### src/rtl/ex_div_ctrl.sv
// ex_div_ctrl: EX-stage sequencer for the iterative divider; optional result cache under EX_DIV_CACHE_EN
module ex_div_ctrl (
   input  logic        clk,
   input  logic        reset,
   input  logic        issue_valid_i,
   input  logic [4:0]  issue_funct_i,
   input  logic [31:0] issue_op1_i,
   input  logic [31:0] issue_op2_i,
   input  logic [4:0]  issue_rd_i,
   input  logic        flush_i,
   output logic        stall_o,
   output logic        busy_o,
   output logic        div_stb_o,
   output logic [4:0]  div_funct_o,
   output logic [31:0] div_op1_o,
   output logic [31:0] div_op2_o,
   input  logic [31:0] div_res_i,
   input  logic        div_done_i,
   output logic        wb_valid_o,
   output logic [4:0]  wb_rd_o,
   output logic [31:0] wb_data_o
);
   typedef enum logic [4:0] {
      IDLE  = 5'b00001,
      REQ   = 5'b00010,
      WAIT  = 5'b00100,
      DRAIN = 5'b01000,
      WB    = 5'b10000
   } state_t;

   state_t      state_q, state_d;
   logic [4:0]  funct_q, funct_d, rd_q, rd_d;
   logic [31:0] op1_q, op1_d, op2_q, op2_d, res_q, res_d;
   logic        is_div, accept, sgn, quo, by_zero, ovf, special, hit, done_ok;
   logic [31:0] spec_res, hit_res;

   assign is_div   = issue_valid_i && (issue_funct_i inside {5'b10010, 5'b10011, 5'b10100, 5'b10101});
   assign accept   = is_div && !flush_i && (state_q == IDLE);
   assign sgn      = !issue_funct_i[0];
   assign quo      = !issue_funct_i[2];
   assign by_zero  = issue_op2_i == 32'd0;
   assign ovf      = sgn && issue_op1_i == 32'h8000_0000 && issue_op2_i == 32'hFFFF_FFFF;
   assign special  = by_zero || ovf;
   assign spec_res = by_zero ? (quo ? 32'hFFFF_FFFF : issue_op1_i) : (quo ? 32'h8000_0000 : 32'd0);
   assign done_ok  = (state_q == WAIT) && div_done_i && !flush_i;

`ifdef EX_DIV_CACHE_EN
   logic        c_v_q, c_v_d, c_sgn_q, c_sgn_d, c_qv_q, c_qv_d, c_rv_q, c_rv_d, c_same;
   logic [31:0] c_op1_q, c_op1_d, c_op2_q, c_op2_d, c_quo_q, c_quo_d, c_rem_q, c_rem_d;

   assign hit     = c_v_q && c_op1_q == issue_op1_i && c_op2_q == issue_op2_i &&
                    c_sgn_q == sgn && (quo ? c_qv_q : c_rv_q);
   assign hit_res = quo ? c_quo_q : c_rem_q;
   assign c_same  = c_v_q && c_op1_q == op1_q && c_op2_q == op2_q && c_sgn_q == !funct_q[0];

   // Record each divider result; a new operand pair discards the other half of the entry
   always_comb begin
      c_v_d   = c_v_q;
      c_sgn_d = c_sgn_q;
      c_qv_d  = c_qv_q;
      c_rv_d  = c_rv_q;
      c_op1_d = c_op1_q;
      c_op2_d = c_op2_q;
      c_quo_d = c_quo_q;
      c_rem_d = c_rem_q;
      if (done_ok) begin
         if (!c_same) begin
            c_v_d   = 1'b1;
            c_sgn_d = !funct_q[0];
            c_op1_d = op1_q;
            c_op2_d = op2_q;
            c_qv_d  = 1'b0;
            c_rv_d  = 1'b0;
         end
         if (!funct_q[2]) begin
            c_quo_d = div_res_i;
            c_qv_d  = 1'b1;
         end else begin
            c_rem_d = div_res_i;
            c_rv_d  = 1'b1;
         end
      end
   end

   // Cache storage, cleared only by reset
   always_ff @(posedge clk) begin
      if (reset) begin
         c_v_q   <= 1'b0;
         c_sgn_q <= 1'b0;
         c_qv_q  <= 1'b0;
         c_rv_q  <= 1'b0;
         c_op1_q <= '0;
         c_op2_q <= '0;
         c_quo_q <= '0;
         c_rem_q <= '0;
      end else begin
         c_v_q   <= c_v_d;
         c_sgn_q <= c_sgn_d;
         c_qv_q  <= c_qv_d;
         c_rv_q  <= c_rv_d;
         c_op1_q <= c_op1_d;
         c_op2_q <= c_op2_d;
         c_quo_q <= c_quo_d;
         c_rem_q <= c_rem_d;
      end
   end
`else
   assign hit     = 1'b0;
   assign hit_res = 32'd0;
`endif

   // Next state, operand latching and per-state outputs
   always_comb begin
      state_d    = state_q;
      funct_d    = funct_q;
      rd_d       = rd_q;
      op1_d      = op1_q;
      op2_d      = op2_q;
      res_d      = res_q;
      stall_o    = 1'b0;
      div_stb_o  = 1'b0;
      wb_valid_o = 1'b0;
      case (state_q)
         IDLE: begin
            if (accept) begin
               stall_o = 1'b1;
               funct_d = issue_funct_i;
               rd_d    = issue_rd_i;
               op1_d   = issue_op1_i;
               op2_d   = issue_op2_i;
               res_d   = special ? spec_res : hit_res;
               state_d = (special || hit) ? WB : REQ;
            end
         end
         REQ: begin
            stall_o   = 1'b1;
            div_stb_o = 1'b1;
            state_d   = flush_i ? DRAIN : WAIT;
         end
         WAIT: begin
            stall_o = 1'b1;
            res_d   = done_ok ? div_res_i : res_q;
            state_d = flush_i ? (div_done_i ? IDLE : DRAIN) : (div_done_i ? WB : WAIT);
         end
         DRAIN: begin
            stall_o = 1'b1;
            state_d = div_done_i ? IDLE : DRAIN;
         end
         WB: begin
            wb_valid_o = !flush_i;
            state_d    = IDLE;
         end
         default: state_d = IDLE;
      endcase
   end

   // State and latch registers
   always_ff @(posedge clk) begin
      if (reset) begin
         state_q <= IDLE;
         funct_q <= '0;
         rd_q    <= '0;
         op1_q   <= '0;
         op2_q   <= '0;
         res_q   <= '0;
      end else begin
         state_q <= state_d;
         funct_q <= funct_d;
         rd_q    <= rd_d;
         op1_q   <= op1_d;
         op2_q   <= op2_d;
         res_q   <= res_d;
      end
   end

   assign busy_o      = state_q != IDLE;
   assign div_funct_o = funct_q;
   assign div_op1_o   = op1_q;
   assign div_op2_o   = op2_q;
   assign wb_rd_o     = rd_q;
   assign wb_data_o   = res_q;
endmodule
### config.mk
export PLATFORM = ihp-sg13g2
export DESIGN_NAME = ex_div_ctrl
export DESIGN_NICKNAME = d
export VERILOG_FILES = /design/src/rtl/ex_div_ctrl.sv
export SDC_FILE = /design/constraint.sdc
export NUM_CORES = 1
export LEC_CHECK = 0
export BUFFER_PORTS_ARGS = -buffer_cell sg13g2_buf_2
export CAP_MARGIN = 0
export CORE_MARGIN = 17
export CORE_UTILIZATION = 50
export CTS_CLUSTER_SIZE = 7
export DETAILED_ROUTE_END_ITERATION = 16
export HOLD_SLACK_MARGIN = 0.05
export PLACE_DENSITY = 0.9
export SETUP_SLACK_MARGIN = 0.2
export SLEW_MARGIN = 20
export SYNTH_ARGS = -nofsm -noshare
export SYNTH_HDL_FRONTEND = slang
export SYNTH_SLANG_ARGS = --single-unit
### constraint.sdc
create_clock -name clk -period 1.7 [get_ports clk]
set_clock_uncertainty 0.1 [all_clocks]
set_input_delay 0.255 -clock clk [delete_from_list [all_inputs] [get_ports clk]]
set_output_delay 0.255 -clock clk [all_outputs]
set_load 0.03 [all_outputs]
### ihp-sg13g2_excerpts/config.mk
# Some lines of ihp-sg13g2/config.mk
# The design's config.mk overrides what is set with ?=.
export DONT_USE_CELLS += \
sg13g2_lgcp_1 \
sg13g2_sighold \
sg13g2_slgcp_1 \
sg13g2_dfrbp_2
export MIN_ROUTING_LAYER    ?= Metal2
export MAX_ROUTING_LAYER    ?= Metal5
### ihp-sg13g2_excerpts/tech.lef
# Some lines of ihp-sg13g2/lef/sg13g2_tech.lef
LAYER Metal2
  TYPE ROUTING ;
  DIRECTION VERTICAL ;
  PITCH 0.48 ;
  WIDTH 0.20 ;
END Metal2
LAYER Metal3
  TYPE ROUTING ;
  DIRECTION HORIZONTAL ;
  PITCH 0.42 ;
  WIDTH 0.20 ;
END Metal3
LAYER Metal4
  TYPE ROUTING ;
  DIRECTION VERTICAL ;
  PITCH 0.48 ;
  WIDTH 0.20 ;
END Metal4
LAYER Metal5
  TYPE ROUTING ;
  DIRECTION HORIZONTAL ;
  PITCH 0.42 ;
  WIDTH 0.20 ;
END Metal5
# Some lines of ihp-sg13g2/lef/sg13g2_stdcell.lef
SITE CoreSite
  CLASS CORE ;
  SIZE 0.48 BY 3.78 ;
END CoreSite
### ihp-sg13g2_excerpts/setRC.tcl
# Some lines of ihp-sg13g2/setRC.tcl
# Resistance in kohm and capacitance in pF, per um of wire. Final timing uses extracted values instead.
set_layer_rc -layer Metal2 -resistance 2.53519E-03 -capacitance 1.69121E-04
set_layer_rc -layer Metal3 -resistance 1.54329E-03 -capacitance 1.82832E-04
set_layer_rc -layer Metal4 -resistance 6.31424E-04 -capacitance 1.66454E-04
set_layer_rc -layer Metal5 -resistance 6.84051E-04 -capacitance 8.57431E-05
set_wire_rc -signal -resistance 2.07259E-03 -capacitance 1.73072E-04
set_wire_rc -clock -resistance 2.48603E-03 -capacitance 1.44812E-04
### ihp-sg13g2_excerpts/cells.lib
/* An excerpt, not the whole library; the values are those that the flow read. Cells: for some kinds
   of gate, the type with the most total area after synthesis of run 1. It also covers part of the
   worst setup path after layout of run 1. Delay tables are given for some arcs of that path, cut to
   the rows and columns near its slews and loads. Everything else is left out. */
/* ihp-sg13g2/lib/sg13g2_stdcell_typ_1p20V_25C.lib */
library (sg13g2_stdcell_typ_1p20V_25C) {
  delay_model : table_lookup;
  capacitive_load_unit (1,pf);
  leakage_power_unit : "1pW";
  time_unit : "1ns";
  voltage_unit : "1V";
  nom_temperature : 25;
  nom_voltage : 1.2;
  operating_conditions (sg13g2_stdcell_typ_1p20V_25C) {
    process : 1;
    temperature : 25;
    voltage : 1.2;
  }
  lu_table_template (TIMING_DELAY_7x7ds1) {
    variable_1 : input_net_transition;
    variable_2 : total_output_net_capacitance;
  }
  cell (sg13g2_a21oi_1) {
    area : 9.072;
    cell_leakage_power : 114.477;
    pin (Y) {
      direction : "output";
      function : "!((A1*A2)+B1)";
      timing () {
        related_pin : "A2";
        timing_sense : negative_unate;
        timing_type : combinational;
        cell_rise (TIMING_DELAY_7x7ds1) {
          index_1 ("0.0186, 0.0966");
          index_2 ("0.001, 0.0234");
          values ( \
            "0.0549455, 0.186451", \
            "0.0831245, 0.219637" \
          );
        }
      }
    }
    pin (A1) {
      direction : "input";
      capacitance : 0.00301392;
    }
    pin (A2) {
      direction : "input";
      capacitance : 0.00304949;
    }
    pin (B1) {
      direction : "input";
      capacitance : 0.00287829;
    }
  }
  cell (sg13g2_buf_2) {
    area : 9.072;
    pin (X) {
      direction : "output";
      function : "A";
      timing () {
        related_pin : "A";
        timing_sense : positive_unate;
        timing_type : combinational;
        cell_rise (TIMING_DELAY_7x7ds1) {
          index_1 ("0.0186, 0.0966, 0.174, 0.3294");
          index_2 ("0.001, 0.0468");
          values ( \
            "0.0560683, 0.126202", \
            "0.0935084, 0.164723", \
            "0.117733, 0.190429", \
            "0.152792, 0.229717" \
          );
        }
      }
    }
    pin (A) {
      direction : "input";
      capacitance : 0.00261926;
    }
  }
  cell (sg13g2_dfrbpq_1) {
    area : 48.9888;
    cell_leakage_power : 510.516;
    pin (Q) {
      direction : "output";
      function : "IQ";
    }
    pin (CLK) {
      direction : "input";
      capacitance : 0.00276968;
    }
    pin (D) {
      direction : "input";
      capacitance : 0.00141962;
    }
    pin (RESET_B) {
      direction : "input";
      capacitance : 0.00508666;
    }
    ff (IQ,IQN) {
      clear : "RESET_B'";
      clocked_on : "CLK";
      next_state : "D";
    }
  }
  cell (sg13g2_dfrbpq_2) {
    area : 50.8032;
    pin (Q) {
      direction : "output";
      function : "IQ";
      timing () {
        related_pin : "CLK";
        timing_sense : non_unate;
        timing_type : rising_edge;
        cell_fall (TIMING_DELAY_7x7ds1) {
          index_1 ("0.0186, 0.0966, 0.174");
          index_2 ("0.001, 0.0468");
          values ( \
            "0.166796, 0.229169", \
            "0.204373, 0.266674", \
            "0.229688, 0.291984" \
          );
        }
      }
    }
    pin (CLK) {
      direction : "input";
      capacitance : 0.00277906;
    }
    pin (D) {
      direction : "input";
      capacitance : 0.00142328;
    }
    pin (RESET_B) {
      direction : "input";
      capacitance : 0.00513072;
    }
    ff (IQ,IQN) {
      clear : "RESET_B'";
      clocked_on : "CLK";
      next_state : "D";
    }
  }
  cell (sg13g2_nand2_1) {
    area : 7.2576;
    cell_leakage_power : 81.2456;
    pin (Y) {
      direction : "output";
      function : "!(A*B)";
    }
    pin (A) {
      direction : "input";
      capacitance : 0.00288593;
    }
    pin (B) {
      direction : "input";
      capacitance : 0.00297812;
    }
  }
  cell (sg13g2_nand3_1) {
    area : 9.072;
    pin (Y) {
      direction : "output";
      function : "!(A*B*C)";
      timing () {
        related_pin : "B";
        timing_sense : negative_unate;
        timing_type : combinational;
        cell_fall (TIMING_DELAY_7x7ds1) {
          index_1 ("0.0186, 0.0966");
          index_2 ("0.001, 0.0234, 0.039");
          values ( \
            "0.0533148, 0.188643, 0.281644", \
            "0.0793009, 0.223065, 0.316535" \
          );
        }
      }
    }
    pin (A) {
      direction : "input";
      capacitance : 0.00287977;
    }
    pin (B) {
      direction : "input";
      capacitance : 0.00300949;
    }
    pin (C) {
      direction : "input";
      capacitance : 0.00297917;
    }
  }
  cell (sg13g2_nor3_2) {
    area : 16.3296;
    cell_leakage_power : 185.71;
    pin (Y) {
      direction : "output";
      function : "!(A+B+C)";
      timing () {
        related_pin : "A";
        timing_sense : negative_unate;
        timing_type : combinational;
        cell_rise (TIMING_DELAY_7x7ds1) {
          index_1 ("0.0186, 0.0966");
          index_2 ("0.001, 0.0468");
          values ( \
            "0.0698204, 0.274513", \
            "0.0948904, 0.301871" \
          );
        }
      }
    }
    pin (A) {
      direction : "input";
      capacitance : 0.00575969;
    }
    pin (B) {
      direction : "input";
      capacitance : 0.0057518;
    }
    pin (C) {
      direction : "input";
      capacitance : 0.00557185;
    }
  }
}
## Word-level counts from Yosys, hierarchy flattened

Cells that the tools add are included.

| storage, ports and cells | value |
|---|---|
| output and inout port bits | 110 |
| word-level logic and storage cells | 54 |
| input port bits | 111 |
| bits in registers | 111 |

| cells by class | value |
|---|---|
| reductions and logical operators | 16 |
| equality and inequality tests | 14 |
| mux-type cells | 18 |

Operators by type and width:

| kind | number |
|---|---|
| $mux 32 | 6 |
| $eq 32x32->1 const B | 2 |
| $pmux 32 s2 | 1 |
| $logic_not 32->1 | 1 |
| $eq 5x5->1 const B | 5 |
| $mux 5 | 4 |
| $pmux 5 s4 | 1 |
| $mux 4 | 2 |
| $logic_and 1x1->1 | 7 |
| $eq 5x1->1 const B | 1 |
| $eq 5x2->1 const B | 1 |
| $eq 5x3->1 const B | 1 |
| $eq 5x4->1 const B | 1 |
| $ne 5x1->1 const B | 1 |
| $ne 2x2->1 const B | 2 |
| $reduce_bool 4->1 | 1 |
| $mux 1 | 3 |
| $reduce_and 3->1 | 1 |
| $reduce_or 3->1 | 1 |
| $logic_not 1->1 | 2 |
| $pmux 1 s2 | 1 |
| $reduce_and 2->1 | 1 |
| $reduce_bool 2->1 | 1 |
| $logic_or 1x1->1 | 1 |

## Longest topological paths before layout

Gate-level depths: netlist of run 1.

| depth | value |
|---|---|
| depth after elaboration | 7 |
| depth in mapped cells | 9 |
| depth with buffers taken out | 6 |

## Worst setup path before layout of run 1

Ideal clock, no wire load.

| timing | value |
|---|---|
| kind | input to output |
| from | input issue_funct_i[2] |
| to | output stall_o |
| stages | 6 |
| arrival | 1.017 ns |
| data required time | 1.345 ns |
| path buffers | 2 |
| slack | 0.328 ns |
| path through | buf_8 xor2_1 and4_1 buf_8 nand3_1 a21oi_1 |

| between the ends | value |
|---|---|
| longest elaborated chain between the ends | 7 |
| elaborated cells on any way between the ends | 10 |
| classes of those cells | eq/ne (4); mux (2); reduce/logical (4) |

RTL lines:

| item | line | source |
|---|---|---|
| start, declared | 6 | `input logic [4:0] issue_funct_i,` |
| $eq 5x5->1 | 37 | `assign is_div = issue_valid_i && (issue_funct_i inside {5'b10010, 5'b10011, 5'b10100, 5'b10101});` |
| $reduce_bool 4->1 (*) | 37 |  |
| $logic_and 1x1->1 (*) | 37 |  |
| $logic_and 1x1->1 (*) (2 in series) | 38 | `assign accept = is_div && !flush_i && (state_q == IDLE);` |
| $mux 1 (*) | 125 | `if (accept) begin` |
| $pmux 1 s2 (*) | 123 | `case (state_q)` |
| end, declared | 11 | `output logic stall_o,` |

Every way passes the cells marked *; elsewhere a longest branch is shown, timed or not.

## Final worst setup path of run 1

| timing | value |
|---|---|
| from | register state_q[3] |
| to | output stall_o |

| between the ends | value |
|---|---|
| longest elaborated chain between the ends | 4 |
| elaborated cells on any way between the ends | 8 |
| classes of those cells | eq/ne (4); mux (2); reduce/logical (2) |

RTL lines:

| item | line | source |
|---|---|---|
| start, declared | 31 | `state_t state_q, state_d;` |
| start signal, assigned | 167 | `state_q <= state_d;` |
| $eq 5x1->1 | 38, 123 |  |
| $logic_and 1x1->1 | 38 |  |
| $mux 1 | 125 |  |
| $pmux 1 s2 (*) | 123 |  |

Marks and branches as above.

## The excerpt's cells in the synthesized netlist of run 1

Instances and area:

| cell | number | total area (µm²) |
|---|---|---|
| dfrbpq_1 | 111 | 5437.8 |
| nand2_1 | 147 | 1066.9 |
| a21oi_1 | 78 | 707.6 |
| nor3_2 | 32 | 522.5 |
| buf_2 | 5 | 45.4 |
| nand3_1 | 2 | 18.1 |
| other types (26) | 221 | 2538.3 |
| total | 596 | 10336.6 |

## Slew, load and delay along the final worst setup path of run 1

With extracted wires. A load is pins plus wire; the timer also models wire resistance, so a delay can differ from the table's value at that load.

| start of the path | value |
|---|---|
| kind | register to output |
| launch clock arrival | 0.2930 ns |

Arc by arc:

| cell | timing arc | edges | input wire delay (ns) | input slew (ns) | fanout | output load (pF) | arc delay (ns) | output arrival (ns) |
|---|---|---|---|---|---|---|---|---|
| dfrbpq_2 | CLK -> Q | rise -> fall | 0.0000 | 0.0294 | 5 | 0.0223 | 0.2009 | 0.4938 |
| nor3_2 | A -> Y | fall -> rise | 0.0003 | 0.0467 | 3 | 0.0155 | 0.1440 | 0.6381 |
| buf_1 | A -> X | rise -> rise | 0.0002 | 0.1336 | 1 | 0.0104 | 0.1208 | 0.7591 |
| nand3_1 | B -> Y | rise -> fall | 0.0002 | 0.0535 | 1 | 0.0051 | 0.0904 | 0.8498 |
| a21oi_1 | A2 -> Y | fall -> rise | 0.0000 | 0.0814 | 2 | 0.0104 | 0.1345 | 0.9842 |
| buf_2 | A -> X | rise -> rise | 0.0002 | 0.1126 | 1 | 0.0339 | 0.1496 | 1.1340 |

| at the end point | value |
|---|---|
| arrival | 1.1344 ns |
| data required time | 1.3450 ns |
| slack | 0.2106 ns |

==> results.py, run 1 <==
metrics = {
    "outcome": {
        "violations": "fanout limit",
        "status": "finished with violations",
    },
    "sta": {
        "fin_hold_ws_ns": 0.0615,
        "drv_fanout": 1,
        "min_period_ns": 1.49,
        "setup_tns_ns": 0,
        "finalHoldViolCount": 0,
        "max-slew-margin-rel": 0.870,
        "slew_violations": 0,
        "finalSetupViolCount": 0,
        "timing.fmax_mhz": 671,
        "grt_setup_unrepaired": "true",
        "period_share": 0.876,
        "tightest_slew_ns": 0.327,
    },
    "critical_path": {
        "path_class": "reg2out",
        "critical_path_required_ns": 1.34,
        "worst-path-max-fanout": 5,
        "startpoint_type": "flip-flop",
        "rr_worst_depth": 8,
        "arrival_ns": 1.13,
        "end_kind": "output port",
    },
    "pwr": {
        "p_int_w": 0.00520,
        "power_switching_w": 0.00102,
        "clkPwrFrac": 0.347,
        "cellPowerDensity_mw_per_mm2": 424,
        "swShare": 0.164,
        "vdd_drop_max_v": 0.00530,
        "p_leak_nw": 444,
        "pwr-share-comb": 0.074,
        "p_seq_frac": 0.579,
    },
    "cells_and_area": {
        "antenna_cells": 0,
        "multi_input_area_mm2": 0.00416,
        "nNetsFinal": 1138,
        "area_growth_syn_to_layout_pct": 42.0,
        "drive_gt1_frac": 0.313,
        "ff_latch_area_mm2": 0.00544,
        "nFillCells": 867,
        "final_common_cell": "buf_2",
        "mostFrequentLayoutCells": "buf_2, nand2_1, tiehi",
    },
    "synthesis": {
        "synthCells": 596,
        "ys_ff_latch": 111,
        "synthDistinctLibCells": 32,
        "synth_area_mm2": 0.0103,
        "synth_warnings": 1,
        "ys_seq_area_frac": 0.526,
        "synth_area_per_cell_um2": 17.3,
        "synth_flop_cell": "dfrbpq_1",
    },
    "drt": {
        "wire_per_inst_um": 28.3,
        "wl_metal4_um": 979,
        "drtPass1Iterations": 5,
        "finalWirelength_um": 29000,
        "vias_per_cell": 5.61,
        "drtIter0Drc": 447,
        "highest_layer": "Metal5",
        "ant_nets": 0,
        "wl_metal2_um": 15400,
        "vias": 5755,
        "wl_metal3_um": 12600,
        "drc_errors": 0,
    },
    "cts": {
        "clock_latency_ns": 0.29,
        "htree_levels": 4,
        "root_buffer": "buf_8",
        "cts_sinks": 111,
        "clockBufferDepth": 2,
        "clkTransAtPathRegs_ns": 0.03,
        "cts_buffers": 17,
        "cts_tree": "done",
    },
    "global_route": {
        "grt_pass1_vias": 5872,
        "antenna_found_initial": 0,
        "grt_usage": 0.120,
        "grt_pass1_wl_um": 42600,
        "grt_start_max_net_pins": 17,
        "globalRoute.totalOverflow": 0,
    },
    "floorplanning": {
        "ios": 221,
        "core_mm2": 0.0200,
        "initial_core_util": 0.517,
        "die_width_um": 178,
        "die_h_um": 178,
        "dieArea_mm2": 0.0316,
        "fp-row-count": 37,
        "taps": 0,
    },
    "run": {
        "cap_violations": 0,
    },
    "placed_design": {
        "dpl.hpwl_um": 22800,
        "place_congestion": 0.562,
        "portBuffers": 220,
    },
    "min_path": {
        "min_path_type": "in2reg",
        "hold_depth": 3,
    },
}
## flip-flops by register name (all words and copies together), names as in the netlist
signal,count
state_q,5
wb_rd_o,5
div_funct_o,5
div_op1_o,32
wb_data_o,32
div_op2_o,32
## critical path, cell delays in order, from the launching register on
cell and delay [ns]:
dfrbpq_2 0.20, nor3_2 0.14, buf_1 0.12, nand3_1 0.09, a21oi_1 0.13, buf_2 0.15
## worst paths after layout
path	start	to	slack (ns)
worst max-delay path	state_q[3]	stall_o	0.21
worst min-delay path	issue_op2_i[13]	div_op2_o[13]	0.06
worst max register to register	state_q[3]	wb_data_o[0]	0.25
worst min register to register	div_funct_o[3]	div_funct_o[3]	0.18
## power groups by stage
stage	Clock, W	Combinational [W]	Sequential, W
2_1_floorplan	0	0.000155	0.00367
3_3_place_gp	0	0.000379	0.00363
5_1_grt	0.00227	0.000497	0.00360
6_report	0.00216	0.000461	0.00360
3_5_place_dp	0	0.000386	0.00363
4_1_cts	0.00217	0.000441	0.00360
## synth_stat cells (all sizes together), types with 2 or more instances
cell type / number / share of area
nor2: 42 / 0.029
and4: 2 / 0.0028
nand2b: 34 / 0.030
or4: 2 / 0.0028
and2: 3 / 0.0026
dfrbpq: 111 / 0.53
nor4: 18 / 0.027
or2: 3 / 0.0026
a221oi: 34 / 0.048
nand3: 2 / 0.0018
nand2: 148 / 0.10
nor2b: 5 / 0.0044
nor3: 37 / 0.055
inv: 8 / 0.0044
a21oi: 79 / 0.070
o21ai: 2 / 0.0018
nand4: 12 / 0.013
buf: 48 / 0.068
## kinds of logic (layout without fill, tap and decap cells)
| logic type | count (synthesis) | in the layout | synth area share |
|---|---|---|---|
| buf+inv | 57 | 377 | 0.0734 |
| compound gates | 116 | 116 | 0.120 |
| other cells | 1 | 111 | 0.000702 |
| flops | 111 | 111 | 0.526 |
| simple gates | 310 | 310 | 0.278 |
| xor+xnor | 1 | 1 | 0.00140 |
## timing repair
| item | 4_1_cts | 5_1_grt |
|---|---|---|
| setup buffers | 1 | 10 |
| hold buffers | 37 | 2 |
| pin swaps | 1 | 7 |
| setup endpoints to repair | 13 | 94 |
| endpoints found under the hold margin | 37 | 2 |
| resized for setup | 4 | 15 |
## layout make-up
class | count | share of cell area
repair buffers | 351 | 0.236
clock buffers | 17 | 0.0511
tie cells | 111 | 0.0549
multi-input cells | 427 | 0.284
flip-flops and latches | 111 | 0.371
clock inverters | 1 | 0.000371
inverters | 8 | 0.00309
## metal layers
| layer | global-route usage | vias up |
|---|---|---|
| Metal2 | 0.305 | 2659 |
| Metal4 | 0.00271 | 10 |
| Metal1 | - | 2912 |
| Metal3 | 0.186 | 174 |
| Metal5 | 0.000788 | - |
## per-stage QoR
| stage | std cells | util | setup slack (ns) | area, um^2 | power, W |
|---|---|---|---|---|---|
| floorplan | 706 | - | 0.328 | 11100 | 0.00382 |
| global placement | 958 | 0.656 | 0.0102 | 13100 | 0.00401 |
| detailed placement | 958 | 0.656 | 0.0609 | 13100 | 0.00402 |
| CTS | 1014 | 0.725 | 0.207 | 14500 | 0.00621 |
| global route | 1026 | 0.734 | 0.146 | 14700 | 0.00637 |
| finish | 1026 | 0.734 | 0.211 | 14700 | 0.00622 |
No activity file was read; power rests on OpenSTA's default activity.
==> inputs of run 2 (changes only) <==
--- a/config.mk
+++ b/config.mk
@@ -12,7 +12,7 @@
 export CTS_CLUSTER_SIZE = 7
 export DETAILED_ROUTE_END_ITERATION = 16
 export HOLD_SLACK_MARGIN = 0.05
-export PLACE_DENSITY = 0.9
+export PLACE_DENSITY = 0.8
 export SETUP_SLACK_MARGIN = 0.2
 export SLEW_MARGIN = 20
 export SYNTH_ARGS = -nofsm -noshare
==> run 2 against run 1 <==
  * The run still ends with fanout limit unresolved
  * Core utilization down 0.082 points
  * Die area unchanged
  * Clock power about the same
  * Wire length down 3.7%
  * Combinational power about the same
  * Clock-buffer cell count unchanged
  * Critical endpoint is now state_q[4]
  * Largest power group unchanged
==> results.py, run 2 (synthesized netlist as in run 1, its figures left out) <==
metrics = {
    "drt": {
        "ant_nets": 0,
        "drtIter0Drc": 344,
        "wire_per_inst_um": 27.4,
        "vias_per_cell": 5.50,
        "drc_errors": 0,
        "finalWirelength_um": 27900,
        "wl_metal4_um": 869,
        "drtPass1Iterations": 5,
        "vias": 5608,
        "wl_metal2_um": 14700,
        "wl_metal3_um": 12300,
    },
    "global_route": {
        "grt_usage": 0.117,
        "antenna_found_initial": 0,
        "grt_pass1_vias": 5877,
        "grt_pass1_wl_um": 41500,
        "globalRoute.totalOverflow": 0,
        "grt_start_max_net_pins": 17,
    },
    "cts": {
        "cts_tree": "done",
        "htree_levels": 4,
        "root_buffer": "buf_8",
        "clkTransAtPathRegs_ns": 0.03,
        "cts_buffers": 17,
        "cts_sinks": 111,
        "clock_latency_ns": 0.30,
        "clockBufferDepth": 2,
    },
    "critical_path": {
        "max_stage_delay_ns": 0.37,
        "arrival_ns": 1.50,
        "path_class": "in2reg",
        "cp_cell_sequence": "dlygate4sd3_1 > buf_2 > nor4_1 > and4_1 > nand3_1 > a221oi_1",
        "startpoint_type": "input port",
        "worst-path-max-fanout": 3,
        "cpLargestDelayFamily": "simple AND/OR/NAND/NOR gates",
        "timing.critical_path.buf_inv": 2,
        "critical_path_required_ns": 1.75,
        "end_kind": "flip-flop",
        "cp_slowest_cell": "dlygate4sd3_1",
    },
    "sta": {
        "slew_violations": 0,
        "setup_tns_ns": 0,
        "min_period_ns": 1.45,
        "grt_setup_unrepaired": "false",
        "layout_setup_ws_ns": 0.247,
        "finalHoldViolCount": 0,
        "finalSetupViolCount": 0,
        "max-slew-margin-rel": 0.887,
        "period_share": 0.855,
        "timing.fmax_mhz": 688,
        "fin_hold_ws_ns": 0.0601,
        "tightest_slew_ns": 0.283,
        "drv_fanout": 1,
    },
    "cells_and_area": {
        "final_common_cell": "buf_2",
        "area_growth_syn_to_layout_pct": 41.8,
        "nNetsFinal": 1132,
        "final_core_util": 0.733,
        "drive_gt1_frac": 0.313,
        "mostFrequentLayoutCells": "buf_2, nand2_1, tiehi",
        "antenna_cells": 0,
    },
    "outcome": {
        "status": "finished with violations",
        "violations": "fanout limit",
    },
    "pwr": {
        "vdd_drop_max_v": 0.00747,
        "p_leak_nw": 439,
        "cellPowerDensity_mw_per_mm2": 423,
        "total_power_w": 0.00620,
    },
    "floorplanning": {
        "taps": 0,
        "initial_core_util": 0.517,
        "ios": 221,
        "dieArea_mm2": 0.0316,
        "fp-row-count": 37,
        "core_mm2": 0.0200,
        "die_h_um": 178,
        "die_width_um": 178,
    },
    "placed_design": {
        "portBuffers": 220,
        "pre_cts_ws_ns": 0.0283,
        "dpl.hpwl_um": 21600,
        "place_congestion": 0.590,
    },
    "run": {
        "cap_violations": 0,
    },
    "min_path": {
        "min_path_type": "in2reg",
    },
}
==> run 2: metal layers <==
layer / part of all wire / track usage / up-vias
Metal3: 0.44 / 0.184 / 139
Metal5: 0.0016 / 0 / -
Metal4: 0.031 / 0.00300 / 2
Metal2: 0.53 / 0.293 / 2574
Metal1: - / - / 2893
==> run 2: repair_timing <==
action                                 in CTS  in global routing
pin swaps                                   0                 10
endpoints found under the hold margin      42                  3
setup buffers                               0                  9
resized for setup                           4                 23
setup endpoints to repair                   6                 88
gates cloned                                0                  0
hold buffers                               42                  3
==> run 2: per-stage QoR <==
stage,area [um^2],cells
after detailed placement,13000,948
after CTS,14400,1008
final,14700,1020
after global placement,13000,948
after floorplan,11100,706
after global routing,14700,1020
==> run 2: path summary, 6_finish.rpt <==
kind	startpoint	slack, ns	endpoint	depth (start not counted)
max reg2reg	state_q[1]	0.28	wb_data_o[7]	9
min reg2reg	div_funct_o[3]	0.18	div_funct_o[3]	2
min	issue_op1_i[0]	0.06	div_op1_o[0]	3
max	issue_op1_i[15]	0.25	state_q[4]	6
==> run 2: layout make-up <==
type	instances	area (um^2)
Multi-Input combinational cell	427	4190
Inverter	8	45.4
Fill cell	894	5350
Clock buffer	17	749
Sequential cell	111	5440
Tie cell	111	806
Clock inverter	1	5.44
Timing Repair Buffer	345	3420
==> run 2: tightest hold or removal path, cell delays in order <==
cell and delay (ns):
buf_2 0.07, nand2_1 0.04, a21oi_1 0.05
==> run 2: power breakdown <==
part | total, W | internal (W) | switching (W)
clock network | 0.00214 | 0.00141 | 0.000730
registers | 0.00360 | 0.00359 | 0.0000139
logic | 0.000459 | 0.000205 | 0.000254
==> inputs of run 3 (changes only) <==
--- a/config.mk
+++ b/config.mk
@@ -5,14 +5,14 @@
 export SDC_FILE = /design/constraint.sdc
 export NUM_CORES = 1
 export LEC_CHECK = 0
-export BUFFER_PORTS_ARGS = -buffer_cell sg13g2_buf_2
 export CAP_MARGIN = 0
 export CORE_MARGIN = 17
 export CORE_UTILIZATION = 50
 export CTS_CLUSTER_SIZE = 7
 export DETAILED_ROUTE_END_ITERATION = 16
+export DONT_BUFFER_PORTS = 1
 export HOLD_SLACK_MARGIN = 0.05
-export PLACE_DENSITY = 0.8
+export PLACE_DENSITY = 0.68
 export SETUP_SLACK_MARGIN = 0.2
 export SLEW_MARGIN = 20
 export SYNTH_ARGS = -nofsm -noshare
==> constraint.sdc (replaced) <==
create_clock -name clk -period 1.6 [get_ports clk]
set_clock_uncertainty 0.1 [all_clocks]
set_input_delay 0.24 -clock clk [delete_from_list [all_inputs] [get_ports clk]]
set_output_delay 0.24 -clock clk [all_outputs]
set_load 0.03 [all_outputs]
==> run 3 against run 2 <==
  * The flow still finishes with violations (fanout limit)
  * Sequential power up 7.5%
  * Clock-buffer cell count unchanged
  * Setup slack got worse by 0.086 ns
  * Largest cell class unchanged
  * Largest power group unchanged
==> results.py, run 3 (synthesized netlist as in run 1, its figures left out) <==
metrics = {
    "drt": {
        "drc_errors": 0,
        "drtIter0Drc": 349,
        "wl_metal3_um": 12700,
        "wire_per_inst_um": 33.6,
        "wl_metal2_um": 14800,
        "vias_per_cell": 6.16,
        "finalWirelength_um": 28700,
        "drtPass1Iterations": 5,
        "ant_nets": 0,
        "vias": 5263,
        "wl_metal4_um": 1290,
    },
    "critical_path": {
        "worst-path-max-fanout": 5,
        "max_stage_delay_ns": 0.25,
        "reg2reg_slack_ns": 0.22,
        "timing.rr.end": "div_op2_o[18]",
        "path_class": "reg2out",
        "arrival_ns": 1.10,
        "rr_worst_depth": 8,
        "cp_cell_sequence": "or2_1 > nor4_1 > buf_2",
        "end_kind": "output port",
        "startpoint_type": "flip-flop",
        "cp_slowest_cell": "nor4_1",
        "r2r-start": "state_q[1]",
        "critical_path_required_ns": 1.26,
    },
    "pwr": {
        "p_leak_nw": 499,
        "total_power_w": 0.00655,
        "cellPowerDensity_mw_per_mm2": 478,
        "vdd_drop_max_v": 0.00437,
    },
    "cells_and_area": {
        "mostFrequentLayoutCells": "nand2_1, tiehi, dfrbpq_1, dlygate4sd3_1, a21oi_1",
        "nNetsFinal": 959,
        "drive_gt1_frac": 0.131,
        "final_common_cell": "nand2_1",
        "final_core_util": 0.686,
        "nFillCells": 892,
        "area_growth_syn_to_layout_pct": 32.7,
    },
    "floorplanning": {
        "core_mm2": 0.0200,
        "die_h_um": 178,
        "fp-row-count": 37,
        "ios": 221,
        "initial_core_util": 0.517,
        "die_width_um": 178,
        "dieArea_mm2": 0.0316,
        "taps": 0,
    },
    "global_route": {
        "grt_usage": 0.113,
        "grt_pass1_wl_um": 39000,
        "antenna_found_initial": 1,
        "globalRoute.totalOverflow": 0,
        "grt_start_max_net_pins": 112,
        "grt_pass1_vias": 4915,
    },
    "placed_design": {
        "dpl.hpwl_um": 20000,
        "portBuffers": 0,
        "place_congestion": 0.600,
    },
    "cts": {
        "clock_latency_ns": 0.30,
        "cts_tree": "done",
        "clockBufferDepth": 2,
        "htree_levels": 4,
        "clkTransAtPathRegs_ns": 0.03,
        "cts_buffers": 17,
        "root_buffer": "buf_8",
        "cts_sinks": 111,
    },
    "sta": {
        "min_period_ns": 1.44,
        "drv_fanout": 3,
        "period_share": 0.900,
        "tightest_slew_ns": 0.312,
        "finalHoldViolCount": 0,
        "slew_violations": 0,
        "max-slew-margin-rel": 0.875,
        "finalSetupViolCount": 0,
        "grt_setup_unrepaired": "true",
        "timing.fmax_mhz": 695,
    },
    "outcome": {
        "status": "finished with violations",
        "violations": "fanout limit",
    },
    "run": {
        "cap_violations": 0,
    },
    "min_path": {
        "hp-start": "div_res_i[31]",
        "hold_end": "wb_data_o[31]",
        "min_path_type": "in2reg",
        "hold_depth": 2,
    },
}
==> run 3: cell types whose count changed in the layout (fill, tap and decap cells not counted), sizes merged <==
cell / before / now
buf: 317 / 82
dlygate4sd3: 45 / 107
antennanp: 0 / 7
==> run 3: worst max path at each step <==
stage	startpoint	endpoint	slack, ns	depth (start not counted)
after detailed placement	issue_op1_i[21]	state_q[4]	-0.22	6
after floorplan	issue_funct_i[2]	stall_o	0.26	6
after global placement	issue_op1_i[21]	state_q[4]	-0.21	6
after CTS	state_q[3]	stall_o	0.20	5
after global routing	state_q[2]	div_stb_o	0.13	3
final	state_q[2]	div_stb_o	0.16	3
==> run 3: power by group <==
group | internal, W | switching [W] | total [W]
sequential | 0.00381 | 0.0000634 | 0.00387
combinational | 0.000212 | 0.000165 | 0.000377
clock | 0.00150 | 0.000797 | 0.00230
==> run 3: worst max-delay path, delay by kind of cell (launching register included) <==
family	cells	cell delay (ns)
DFF	1	0.21
buffers and inverters	1	0.21
and+or+nand+nor	2	0.38
==> run 3: cell type report <==
class	count	area (um^2)	share of cell area
Tie cell	111	806	0.0587
Antenna cell	7	38.1	0.00278
Multi-Input combinational cell	427	4180	0.305
Clock buffer	17	749	0.0546
Timing Repair Buffer	172	2440	0.178
Sequential cell	111	5450	0.397
Clock inverter	1	5.44	0.000397
Inverter	8	47.2	0.00344
==> run 3: metrics by stage <==
stage               area (um^2)  setup slack (ns)  TNS, ns  hold WS [ns]  cells
global placement          10900            -0.208   -0.557         0.208    710
detailed placement        10900            -0.215   -0.541         0.213    710
global route              13700             0.134        0        0.0522    854
finish                    13700             0.161        0        0.0577    854
CTS                       12900             0.199        0       -0.0862    806
floorplan                 11100             0.258        0         0.244    706
==> run 3: repair_timing <==
action / 4_1_cts / 5_1_grt
pin swaps: 1 / 4
hold endpoints to repair: 111 / 74
endpoints found under the setup margin: 84 / 86
hold buffers: 70 / 39
resized for setup: 19 / 23
setup buffers: 8 / 2
==> run 3: metal layers <==
metal   part of all wire  global-route usage
Metal2              0.51               0.281
Metal3              0.44               0.179
Metal4             0.045             0.00328
Metal5           0.00021                   0
